==> config.mk <==
export PLATFORM = asap7
export DESIGN_NAME = spi_burst_ctrl
export DESIGN_NICKNAME = d
export VERILOG_FILES = /design/src/rtl/spi_pkg.sv /design/src/rtl/spi_sync_fifo.sv /design/src/rtl/spi_burst_ctrl.sv
export SDC_FILE = /design/constraint.sdc
export NUM_CORES = 1
export LEC_CHECK = 0
export ABC_AREA = 1
export BUFFER_PORTS_ARGS = -buffer_cell BUFx4_ASAP7_75t_R
export CAP_MARGIN = 20
export CORE_MARGIN = 1.5
export CORE_UTILIZATION = 25
export CORNER = TC
export CTS_CLUSTER_SIZE = 10
export DETAILED_ROUTE_END_ITERATION = 7
export PLACE_DENSITY = 0.42
export SLEW_MARGIN = 10
export SYNTH_ARGS = -nofsm -noshare
export SYNTH_HDL_FRONTEND = slang
export SYNTH_SLANG_ARGS = --single-unit
==> constraint.sdc <==
# times in ps, capacitances in fF
create_clock -name clk -period 324 [get_ports clk]
set_input_delay 32.4 -clock clk [delete_from_list [all_inputs] [get_ports clk]]
set_output_delay 32.4 -clock clk [all_outputs]
set_load 5 [all_outputs]
==> src/rtl/spi_pkg.sv <==
// Shared definitions for the SPI burst controller: FSM encoding and defaults.
// Latency: n/a (package only).
// Backpressure: n/a (package only).
package spi_pkg;

    localparam int DWIDTH_DEF  = 8;
    localparam int DEPTH_DEF   = 4;
    // Cycles ARM waits for the core to go busy before giving up and retrying.
    localparam int ARM_TIMEOUT = 2;

    typedef enum logic [2:0] {
        ST_IDLE    = 3'd0,
        ST_ISSUE   = 3'd1,
        ST_ARM     = 3'd2,
        ST_WAIT    = 3'd3,
        ST_CAPTURE = 3'd4
    } state_t;

endpackage

==> src/rtl/spi_sync_fifo.sv <==
// Synchronous FIFO, DEPTH entries, extra-MSB pointers for full/empty.
// Latency: a push is visible on dout/empty the cycle after the push edge.
// Backpressure: push ignored when full unless popped in the same cycle; pop ignored when empty.
// Ports: clk/rst (async active-low), push+din, pop, dout (head), full, empty, count (occupancy).
module spi_sync_fifo #(
    parameter int WIDTH = 8,
    parameter int DEPTH = 4
) (
    input  logic                     clk,
    input  logic                     rst,
    input  logic                     push,
    input  logic [WIDTH-1:0]         din,
    input  logic                     pop,
    output logic [WIDTH-1:0]         dout,
    output logic                     full,
    output logic                     empty,
    output logic [$clog2(DEPTH):0]   count
);
    localparam int AW = $clog2(DEPTH);
    localparam logic [AW:0] PTR_ONE = {{AW{1'b0}}, 1'b1};

    logic [WIDTH-1:0] mem [DEPTH];
    logic [AW:0]      wr_ptr;
    logic [AW:0]      rd_ptr;
    logic             do_push;
    logic             do_pop;

    assign full  = (wr_ptr[AW] != rd_ptr[AW]) && (wr_ptr[AW-1:0] == rd_ptr[AW-1:0]);
    assign empty = (wr_ptr == rd_ptr);
    assign count = wr_ptr - rd_ptr;
    assign dout  = mem[rd_ptr[AW-1:0]];

    // On full, a same-cycle pop frees the slot being written, so both proceed.
    assign do_pop  = pop && !empty;
    assign do_push = push && (!full || pop);

    always_ff @(posedge clk or negedge rst) begin
        if (!rst) begin
            wr_ptr <= '0;
            rd_ptr <= '0;
            for (int i = 0; i < DEPTH; i++) begin
                mem[i] <= '0;
            end
        end else begin
            if (do_push) begin
                mem[wr_ptr[AW-1:0]] <= din;
                wr_ptr              <= wr_ptr + PTR_ONE;
            end
            if (do_pop) begin
                rd_ptr <= rd_ptr + PTR_ONE;
            end
        end
    end

endmodule

==> src/rtl/spi_burst_ctrl.sv <==
// Burst controller: queues host words, feeds them one at a time to spi_core, queues replies.
// Latency: ISSUE the cycle after a word is queued (core idle), reply in RX the cycle after CAPTURE.
// Backpressure: tx_ready drops when TX full; no transfer starts unless RX has room for its reply.
// Ports: host tx_data/tx_valid/tx_ready, rx_data/rx_valid/rx_ready; core_cs/wr/rd/din out,
//        core_dout/core_done in; busy while anything is queued or in flight.
module spi_burst_ctrl #(
    parameter int DWIDTH = spi_pkg::DWIDTH_DEF,
    parameter int DEPTH  = spi_pkg::DEPTH_DEF
) (
    input  logic              clk,
    input  logic              rst,
    input  logic [DWIDTH-1:0] tx_data,
    input  logic              tx_valid,
    output logic              tx_ready,
    output logic [DWIDTH-1:0] rx_data,
    output logic              rx_valid,
    input  logic              rx_ready,
    output logic              core_cs,
    output logic              core_wr,
    output logic              core_rd,
    output logic [DWIDTH-1:0] core_din,
    input  logic [DWIDTH-1:0] core_dout,
    input  logic              core_done,
    output logic              busy
);
    import spi_pkg::*;

    localparam int          AW        = $clog2(DEPTH);
    localparam logic [AW:0] CAP_LIMIT = (AW+1)'(DEPTH - 1);
    localparam logic [1:0]  ARM_LAST  = 2'(ARM_TIMEOUT - 1);

    state_t            state;
    state_t            state_nxt;
    logic [1:0]        arm_cnt;
    logic              retry;
    logic [DWIDTH-1:0] hold;

    logic [DWIDTH-1:0] tx_head;
    logic              tx_full;
    logic              tx_empty;
    logic [AW:0]       tx_count_unused;
    logic              tx_pop;
    logic              rx_push;
    logic              rx_full;
    logic              rx_empty;
    logic [AW:0]       rx_count;

    logic [DWIDTH-1:0] issue_word;
    logic              rx_room;
    logic              start_ok;

    assign tx_ready = !tx_full;
    assign rx_valid = !rx_empty;
    assign core_rd  = 1'b0;
    assign busy     = (state != ST_IDLE) || !tx_empty || retry;

    // A retried word comes from the holding register; the TX FIFO already gave it up.
    assign issue_word = retry ? hold : tx_head;

    // In CAPTURE the current reply is being pushed this edge, so it must be counted
    // before committing the next transfer; in IDLE nothing is in flight.
    assign rx_room  = (state == ST_CAPTURE) ? (rx_count < CAP_LIMIT) : !rx_full;
    assign start_ok = (!tx_empty || retry) && core_done && rx_room;

    always_ff @(posedge clk or negedge rst) begin
        if (!rst) begin
            state   <= ST_IDLE;
            arm_cnt <= '0;
            retry   <= 1'b0;
            hold    <= '0;
        end else begin
            state <= state_nxt;
            if (state == ST_ISSUE) begin
                arm_cnt <= '0;
                hold    <= issue_word;
            end else if (state == ST_ARM) begin
                arm_cnt <= arm_cnt + 2'd1;
                if (!core_done) begin
                    retry <= 1'b0;
                end else if (arm_cnt == ARM_LAST) begin
                    retry <= 1'b1;
                end
            end
        end
    end

    always_comb begin
        state_nxt = state;
        core_cs   = 1'b0;
        core_wr   = 1'b0;
        core_din  = '0;
        tx_pop    = 1'b0;
        rx_push   = 1'b0;
        case (state)
            ST_IDLE: begin
                if (start_ok) state_nxt = ST_ISSUE;
            end
            ST_ISSUE: begin
                core_cs   = 1'b1;
                core_wr   = 1'b1;
                core_din  = issue_word;
                tx_pop    = !retry;
                state_nxt = ST_ARM;
            end
            ST_ARM: begin
                if (!core_done) begin
                    state_nxt = ST_WAIT;
                end else if (arm_cnt == ARM_LAST) begin
                    state_nxt = ST_IDLE;
                end
            end
            ST_WAIT: begin
                if (core_done) state_nxt = ST_CAPTURE;
            end
            ST_CAPTURE: begin
                rx_push   = 1'b1;
                state_nxt = start_ok ? ST_ISSUE : ST_IDLE;
            end
            default: state_nxt = ST_IDLE;
        endcase
    end

    spi_sync_fifo #(.WIDTH(DWIDTH), .DEPTH(DEPTH)) u_tx_fifo (
        .clk   (clk),
        .rst   (rst),
        .push  (tx_valid && tx_ready),
        .din   (tx_data),
        .pop   (tx_pop),
        .dout  (tx_head),
        .full  (tx_full),
        .empty (tx_empty),
        .count (tx_count_unused)
    );

    spi_sync_fifo #(.WIDTH(DWIDTH), .DEPTH(DEPTH)) u_rx_fifo (
        .clk   (clk),
        .rst   (rst),
        .push  (rx_push),
        .din   (core_dout),
        .pop   (rx_valid && rx_ready),
        .dout  (rx_data),
        .full  (rx_full),
        .empty (rx_empty),
        .count (rx_count)
    );

endmodule
==> metrics.txt, run 1 <==
num rows=62; share of cells above drive strength 1=0.2871; reported net switching power=0.0008790 W; H-tree depth=3; status=finished, violations left; Reg power frac=0.324; clock tree buffer depth=2; ys async rst share=1.000; GRT Total Usage=0.04787; Final WS setup=-14.65 ps; CTS buffer count=9; failing checks=negative hold slack, negative setup slack; vias in the first global route=4846; placed cell count=765; Netlist cell types=26; RSZ-0062 raised after global routing=yes; slew margin rel.=0.5925; Final Max Slew Viols=0; DIE AREA=399.7 sq um; clock root buffer=BUFx4; post-synthesis sequential element count=90; switching share of power=0.4194; power density cells=23100 nW/um^2; Remaining Overflow, GRT=0; Crit Path Max Fanout=5; Die Wd=19.99 um; pin count of the biggest net entering global routing=48; Clock Skews=5.440 ps; WHS=-0.02742 ps; Skew-Pair Late Insertion Delay=68 ps; Detailed Route WL=1564 um; worst-margin pin slew=130.4 ps; CP required=292 ps; Ys Warns=1; Seq/Total Area, Yosys=0.4726; Startpoint Class=flop; Iter 0 DRT Violations=98; Max Freq=2.953 GHz; Final Util=0.3196; Worst Hold Class=in2async; maximum vdd drop=4.147 mV; die height=19.99 um; Post-Place Cell Area=83.79 sq um; Clock Sinks=90; min cycle time layout=338.7 ps; clock share of power=0.095; nets=716; Core Area=283.8 sq um; non-filler cells, final=824; fillcell total=1379; # setup viols final=3; Mapped Cells=515; R2R Setup Slk=6 ps; final hold vios=1; design area=90.72 sq um; TritonCTS clock tree=done; P_leak=64.55 nW; number of diodes=0; Via density=6.100; DP HPWL=1152 um; routability cong.=0.5476; MaxCap Viol Count=0; fin crit share=1.045; DRC errors left=0; Post-synth top flop=DFFASRHQNx1; DR WL/cell=1.898 um; global-route wire length before repair=2485 um; Comb pwr share=0.580; port bufs=41; Worst Setup Path Type=reg2out; Mean Syn Cell Area=0.1402 sq um; Post-Syn Area=72.19 sq um; DP Worst Slack=10.32 ps; Initial Util=0.2543; area delta synth->final=25.67%; vias post-DR=5026; Worst EP arrival=306 ps; Worst-path clk slew=31 ps; TritonRoute pass-1 iters=2; Post-DRT Antenna Nets=0; TNS Setup=-38.81 ps; internal power=0.001217 W; endpoint type of the worst setup path=output port; io pins=43
timing repair:
item,in CTS,in global routing
hold buffers,18,1
resized for setup,38,14
pin swaps,5,12
setup buffers,16,7
setup endpoints to repair,17,59
endpoints found under the hold margin,86,1
gates cloned,0,1
synthesized netlist by cell type (all sizes together), types with 5 or more instances:
master | count | area [sq um]
AND2 | 8 | 0.6998
AND3 | 5 | 0.4374
AO21 | 61 | 5.336
AO221 | 8 | 1.166
AOI21 | 10 | 1.166
BUF | 24 | 2.070
DFFASRHQN | 90 | 34.12
INV | 75 | 3.295
NAND2 | 77 | 6.911
NOR2 | 23 | 2.245
OA21 | 35 | 3.572
OAI21 | 51 | 5.949
OR3 | 29 | 2.537
XOR2 | 10 | 1.604
cell type report:
class,instances,area (sq um),area share
Sequential cell,90,34.12,0.3761
Multi-Input combinational cell,324,32.86,0.3623
Timing Repair Buffer,104,10.75,0.1185
Tie cell,91,3.980,0.04388
Tap cell,124,3.616,0.03986
Inverter,75,3.485,0.03841
Clock buffer,10,1.094,0.01205
Clock inverter,6,0.8165,0.009000
registers in the layout, indices dropped and copies added (netlist names):
| signal | cells |
|---|---|
| u_rx_fifo.mem | 32 |
| u_tx_fifo.mem | 32 |
| hold | 8 |
| state | 3 |
| u_rx_fifo.rd_ptr | 3 |
| u_rx_fifo.wr_ptr | 3 |
| u_tx_fifo.rd_ptr | 3 |
| u_tx_fifo.wr_ptr | 3 |
| arm_cnt | 2 |
| retry | 1 |
cells in the final DEF, fill, tap and decap left out, types with 3 or more instances in the layout:
cell,instances
AO221x1,8
XOR2x2,10
BUFx4,35
AO21x1,60
BUFx2,19
BUFx3,30
AOI21x1,10
OR3x1,29
INVx3,3
TIEHIx1,90
AND3x1,5
INVx2,6
INVx1,66
AND2x2,8
OAI21x1,51
NAND2x1,73
BUFx4f,7
OA21x2,35
BUFx6f,21
NAND2x2,4
XNOR2x2,4
NOR2x2,7
NOR2x1,16
DFFASRHQNx1,90
critical path, cell delays in order, from the launching register on:
cell and delay (ps):
DFFASRHQNx1 69, BUFx6f 26, BUFx6f 19, AO21x1 21, AO21x1 24, OA21x2 19, AO21x1 25, INVx1 14
BUFx6f 21
final timing paths:
path	startpoint	end	cells after the start
max in group asynchronous	rst	u_tx_fifo.mem[1]	3
worst min-delay path	rst	u_rx_fifo.mem[3]	2
worst max register to register	state[0]	u_rx_fifo.mem[28]	8
worst max-delay path	u_tx_fifo.rd_ptr[0]	core_din[3]	8
min in group clk	core_dout[1]	u_rx_fifo.mem[1]	4
worst min register to register	u_tx_fifo.mem[26]	u_tx_fifo.mem[26]	1
power groups by stage:
stage                     sequential [W]  combinational [W]  clock (W)
after global routing            0.000693            0.00128   0.000215
final                           0.000680            0.00122   0.000200
after detailed placement        0.000696            0.00110          0
after global placement          0.000695            0.00110          0
after floorplan                 0.000677           0.000893          0
after CTS                       0.000681            0.00120   0.000205
per-stage QoR:
step | total power (W) | hold WS [ps]
2_1_floorplan | 0.001570 | 11.24
3_3_place_gp | 0.001792 | 55.45
3_5_place_dp | 0.001801 | 55.80
4_1_cts | 0.002088 | 1.145
5_1_grt | 0.002190 | 0.1517
6_report | 0.002096 | -0.02742
per-layer routing:
layer | track usage | wire [um] | vias up
M6 | 0 | 0 | 0
M5 | 0.01256 | 45 | 0
M2 | 0.1107 | 658 | 2867
M7 | 0 | 0 | -
M1 | - | - | 1935
M3 | 0.09656 | 780 | 185
M4 | 0.01266 | 80 | 39
cell families (layout without fill, tap and decap cells):
kind of cell	Yosys count	in the layout	share of synthesized area
and+or+nand+nor	143	143	0.1790
other	2	91	0.001212
DFF	90	90	0.4726
xor gates and xnor gates	14	14	0.03110
AOI/OAI and AO/OA	167	167	0.2418
buffers and inverters	99	195	0.07433
Note: power is estimated with default switching activity, not from simulation.
==> run 2: changes to the inputs <==
--- a/config.mk
+++ b/config.mk
@@ -5,7 +5,6 @@
 export SDC_FILE = /design/constraint.sdc
 export NUM_CORES = 1
 export LEC_CHECK = 0
-export ABC_AREA = 1
 export BUFFER_PORTS_ARGS = -buffer_cell BUFx4_ASAP7_75t_R
 export CAP_MARGIN = 20
 export CORE_MARGIN = 1.5
==> run 2 against run 1 <==
Net effect:
- the run ends with negative setup slack unresolved
- clock power shrank 3%
- via count decreased by 4.2%
- register-to-register slack gained 6 ps
- wire length shrank 0.90%
- core utilization is 1.6 points lower
- final cell count down 6.7%
- sequential share of layout area up 2.1 points
- die area is 0.38% lower
- hold slack better by 6.1 ps
- first-iteration DRC count is 27% lower
- count of clock-buffer cells in the layout is 1 higher
- critical path type unchanged
- critical endpoint is now core_din[1]
- largest power group unchanged
- highest routed layer unchanged
==> metrics.txt, run 2 <==
# setup viols final=9; H-tree depth=3; Seq/Total Area, Yosys=0.4747; fillcell total=1342; P_leak=59.94 nW; post-synth top area cell=DFFASRHQNx1; Remaining Overflow, GRT=0; Crit Path Max Fanout=17; Clock Skews=4.201 ps; status=finished, violations left; pin count of the biggest net entering global routing=40; number of diodes=0; Ys Warns=1; DRC errors left=0; Post-synth top flop=DFFASRHQNx1; Worst Setup Path Type=reg2out; nets=661; TritonCTS clock tree=done; clock root buffer=BUFx4; top cells by area, synth=DFFASRHQNx1, AO21x1, NOR2x1; share of cells above drive strength 1=0.3380; total power draw=0.001992 W; RSZ-0062 raised after global routing=yes; Max Freq=2.861 GHz; placed cell count=714; Mean Syn Cell Area=0.1491 sq um; Netlist cell types=32; M3 routed WL=711 um; num rows=62; CP required=292 ps; maximum vdd drop=5.232 mV; min cycle time layout=349.6 ps; endpoint type of the worst setup path=output port; DP HPWL=1003 um; vias in the first global route=4497; Iter 0 DRT Violations=72; Post-DRT Antenna Nets=0; post-synthesis sequential element count=90; Final WS setup=-25.55 ps; Die Wd=19.95 um; CTS buffer count=9; Post-Syn Area=71.87 sq um; most frequent cells after synthesis=DFFASRHQNx1, AO21x1, NOR2x1; global-route wire length before repair=2406 um; TNS Setup=-186.7 ps; die height=19.95 um; io pins=43; Skew-Pair Late Insertion Delay=67 ps; Final Max Slew Viols=0; routability cong.=0.5312; power density cells=23210 nW/um^2; area delta synth->final=19.42%; final hold vios=0; vias post-DR=4814; Mapped Cells=482; Post-Place Cell Area=79.62 sq um; fin crit share=1.079; DR WL/cell=2.016 um; Core Area=282.9 sq um; area fraction of the dominant cell type after synthesis=0.4747; count leader, synth=DFFASRHQNx1; failing checks=negative setup slack; non-filler cells, final=769; slew margin rel.=0.6202; Clock Sinks=90; clock tree buffer depth=2; Worst-path clk slew=28 ps; MaxCap Viol Count=0; design area=85.82 sq um; port bufs=41; M4 wire len=97 um; Detailed Route WL=1550 um; Via density=6.260; biggest registers after layout=u_rx_fifo.mem (32), u_tx_fifo.mem (32), hold (8); GRT Total Usage=0.04725; Startpoint Class=flop; ys async rst share=1.000; Initial Util=0.2540; TritonRoute pass-1 iters=4; DIE AREA=398.2 sq um; Worst EP arrival=317 ps; DRT M2 WL=690 um; Worst Hold Class=in2reg; worst-margin pin slew=121.5 ps; most frequent cells in the layout=DFFASRHQNx1, TIEHIx1, AO21x1
run 2: changes by cell type after synthesis, moves of 15 or more:
cell / previous run / this run
INVx1: 74 / 49
OR3x1: 29 / 14
NOR2x1: 19 / 54
OAI21x1: 51 / 7
NAND2x1: 74 / 45
BUFx6f: 2 / 23
OA211x2: 1 / 32
run 2: cell type report:
type	instances	area [sq um]	share of cell area
Tap cell	124	3.616	0.04213
Sequential cell	90	34.12	0.3976
Timing Repair Buffer	100	10.47	0.1220
Inverter	50	2.274	0.02650
Multi-Input combinational cell	298	29.73	0.3464
Tie cell	91	3.980	0.04638
Clock buffer	11	1.166	0.01359
Clock inverter	5	0.4666	0.005437
run 2: routing by layer:
metal / GRT usage / vias up / share of wire
M1: - / 1791 / -
M2: 0.1146 / 2776 / 0.45
M3: 0.08890 / 202 / 0.46
M4: 0.01410 / 45 / 0.063
M5: 0.01386 / 0 / 0.033
M6: 0 / 0 / 0
M7: 0 / - / 0
run 2: report_power, final:
group	internal [W]	total [W]	switching, W
Combinational	0.000606	0.00115	0.000542
Sequential	0.000540	0.000650	0.000110
Clock	0.0000722	0.000194	0.000122
Total	0.00122	0.00199	0.000774
run 2: final timing paths:
| check | startpoint | end | cells past startpoint | slack [ps] |
|---|---|---|---|---|
| setup / recovery | u_tx_fifo.rd_ptr[0] | core_din[1] | 6 | -26 |
| hold / removal | core_done | state[2] | 3 | 6 |
| setup reg to reg | u_tx_fifo.rd_ptr[1] | u_tx_fifo.mem[22] | 8 | 12 |
| hold reg to reg | u_rx_fifo.wr_ptr[2] | u_rx_fifo.wr_ptr[2] | 1 | 61 |
| max in group asynchronous | rst | u_tx_fifo.wr_ptr[2] | 4 | 228 |
| min in group asynchronous | rst | u_rx_fifo.mem[27] | 3 | 10 |
run 2: worst max-delay path, stage by stage, from the launching register on:
cell and delay (ps):
DFFASRHQNx1 64, BUFx6f 27, BUFx6f 26, OA211x2 34, OR3x1 32, OA211x2 42
BUFx6f 22
run 2: repair_timing:
item | CTS | global route
hold endpoints to repair | 110 | 0
gates cloned | 5 | 0
resized for setup | 36 | 8
setup buffers | 11 | 2
hold buffers | 21 | 0
pin swaps | 14 | 2
setup endpoints to repair | 19 | 15
run 2: kinds of logic (layout without fill, tap and decap cells):
logic type,Yosys count,after routing,synth area share
xor+xnor,16,16,0.03632
other cells,2,91,0.001217
compound gates,136,136,0.1915
buf+inv,92,166,0.1130
simple gates,146,146,0.1832
flops,90,90,0.4747
run 2: stage by stage:
step	util	setup slack (ps)	hold slack [ps]
after global placement	0.2814	27.20	56.17
after floorplan	-	39.23	11.24
after global routing	0.3033	-37.00	1.433
after detailed placement	0.2814	26.98	56.53
final	0.3033	-25.55	6.089
after CTS	0.3016	-25.71	2.657
==> run 3: changes to the inputs <==
--- a/config.mk
+++ b/config.mk
@@ -5,7 +5,7 @@
 export SDC_FILE = /design/constraint.sdc
 export NUM_CORES = 1
 export LEC_CHECK = 0
-export BUFFER_PORTS_ARGS = -buffer_cell BUFx4_ASAP7_75t_R
+export BUFFER_PORTS_ARGS = -buffer_cell BUFx2_ASAP7_75t_R
 export CAP_MARGIN = 20
 export CORE_MARGIN = 1.5
 export CORE_UTILIZATION = 25
==> run 3 against run 2 <==
Net effect:
- the flow finishes with violations (negative hold slack, max-slew violations, negative setup slack)
- final cell count grew 0.13%
- largest power group unchanged
- setup slack got worse by 3.5 ps
- sequential power hardly changed
- non-clock buffer count rose by 1
- power about the same
- combinational power barely moved
- clock power grew 11%
- wire length shrank 0.13%
- hold slack worse by 17 ps
==> metrics.txt, run 3 (same netlist as run 2, synthesis figures left out) <==
die height=19.95 um; # setup viols final=9; endpoint type of the worst setup path=output port; Die Wd=19.95 um; Remaining Overflow, GRT=0; Worst EP arrival=321 ps; pin count of the biggest net entering global routing=91; fin crit share=1.090; Reg2Reg Capture Point=u_tx_fifo.mem[5]; worst-margin pin slew=345.5 ps; number of diodes=0; nets=662; Final Max Slew Viols=25; Startpoint Class=flop; most frequent cells in the layout=DFFASRHQNx1, TIEHIx1, AO21x1; Worst Setup Path Type=reg2out; Final WS setup=-29.09 ps; Core Area=282.9 sq um; Crit Path Max Fanout=5; clock tree buffer depth=2; status=finished, violations left; R2R Setup Slk=5 ps; vias post-DR=4802; Max Freq=2.832 GHz; share of cells above drive strength 1=0.3375; min cycle time layout=353.1 ps; Post-DRT Antenna Nets=0; Worst Hold Class=in2async; global-route wire length before repair=2397 um; port bufs=41; failing checks=negative hold slack, max-slew violations, negative setup slack; biggest registers after layout=u_rx_fifo.mem (32), u_tx_fifo.mem (32), hold (8); final hold vios=7; GRT Total Usage=0.04727; num rows=62; clock root buffer=BUFx4; P_leak=58.62 nW; Detailed Route WL=1548 um; Final Util=0.3013; maximum vdd drop=4.490 mV; slew margin rel.=-0.07980; io pins=43; DR WL/cell=2.010 um; placed cell count=716; RSZ-0062 raised after global routing=yes; reg-to-reg startpoint=u_tx_fifo.rd_ptr[0]; DRC errors left=0; worst-case reg-to-reg path depth=9; area delta synth->final=18.62%; DP HPWL=994.6 um; CTS buffer count=9; CP required=292 ps; Via density=6.236; H-tree depth=3; CP startpoint=u_tx_fifo.rd_ptr[0]; TritonCTS clock tree=done; Skew-Pair Late Insertion Delay=68 ps; routability cong.=0.5289; vias in the first global route=4479; non-filler cells, final=770; WHS=-10.47 ps; TritonRoute pass-1 iters=4; MaxCap Viol Count=0; DIE AREA=398.2 sq um; Worst-path clk slew=30 ps; Clock Skews=5.736 ps; Iter 0 DRT Violations=105; Clock Sinks=90; power density cells=23360 nW/um^2; Initial Util=0.2540
## run 3: final cells by class
class                      instances  area [sq um]
multi-input combinational        298         29.73
tie                               91         3.980
clock inverter                     4        0.3791
tap                              124         3.616
clock buffer                      12         1.502
inverter                          50         2.245
sequential                        90         34.12
fill                            1346         197.7
timing repair buffer             101         9.681
## run 3: how the worst max path moves through the flow
stage	endpoint	depth (start not counted)
floorplan	u_tx_fifo.wr_ptr[2]	7
global placement	core_din[6]	6
detailed placement	core_din[6]	6
CTS	core_din[6]	7
global route	core_din[6]	7
finish	core_din[6]	7
## run 3: layer usage
| metal | vias to the layer above | GRT usage | wire length [um] |
|---|---|---|---|
| M1 | 1794 | - | - |
| M2 | 2790 | 0.1151 | 705 |
| M3 | 171 | 0.09082 | 728 |
| M4 | 47 | 0.007385 | 60 |
| M5 | 0 | 0.01785 | 53 |
| M6 | 0 | 0 | 0 |
| M7 | - | 0 | 0 |
## run 3: what timing repair did
action                                  in CTS  in global routing
endpoints found under the hold margin       77                  4
endpoints found under the setup margin      19                 33
setup buffers                                7                  2
gates cloned                                 5                  0
hold buffers                                20                  4
pin swaps                                   13                  3
gates resized for setup                     55                  5
## run 3: power by group
group          switching, W  internal (W)
logic              0.000538      0.000586
registers          0.000111      0.000540
clock network      0.000122     0.0000933
total              0.000772       0.00122
## run 3: per-stage QoR
step           power, W  setup slack [ps]  setup TNS (ps)  cell area (sq um)
2_1_floorplan  0.001582             39.23               0              75.76
3_3_place_gp   0.001656             26.80               0              78.50
3_5_place_dp   0.001661             27.02               0              78.50
4_1_cts        0.001988            -30.57          -261.3              84.56
5_1_grt        0.002067            -41.01          -333.9              85.25
6_report       0.001992            -29.09          -219.1              85.25
## run 3: critical path, stage by stage, from the launching register on
cell,delay (ps)
DFFASRHQNx1,63
BUFx6f,25
BUFx12f,20
NAND2x1,9
OA211x2,36
OR3x1,33
OA211x2,41
BUFx6f,22
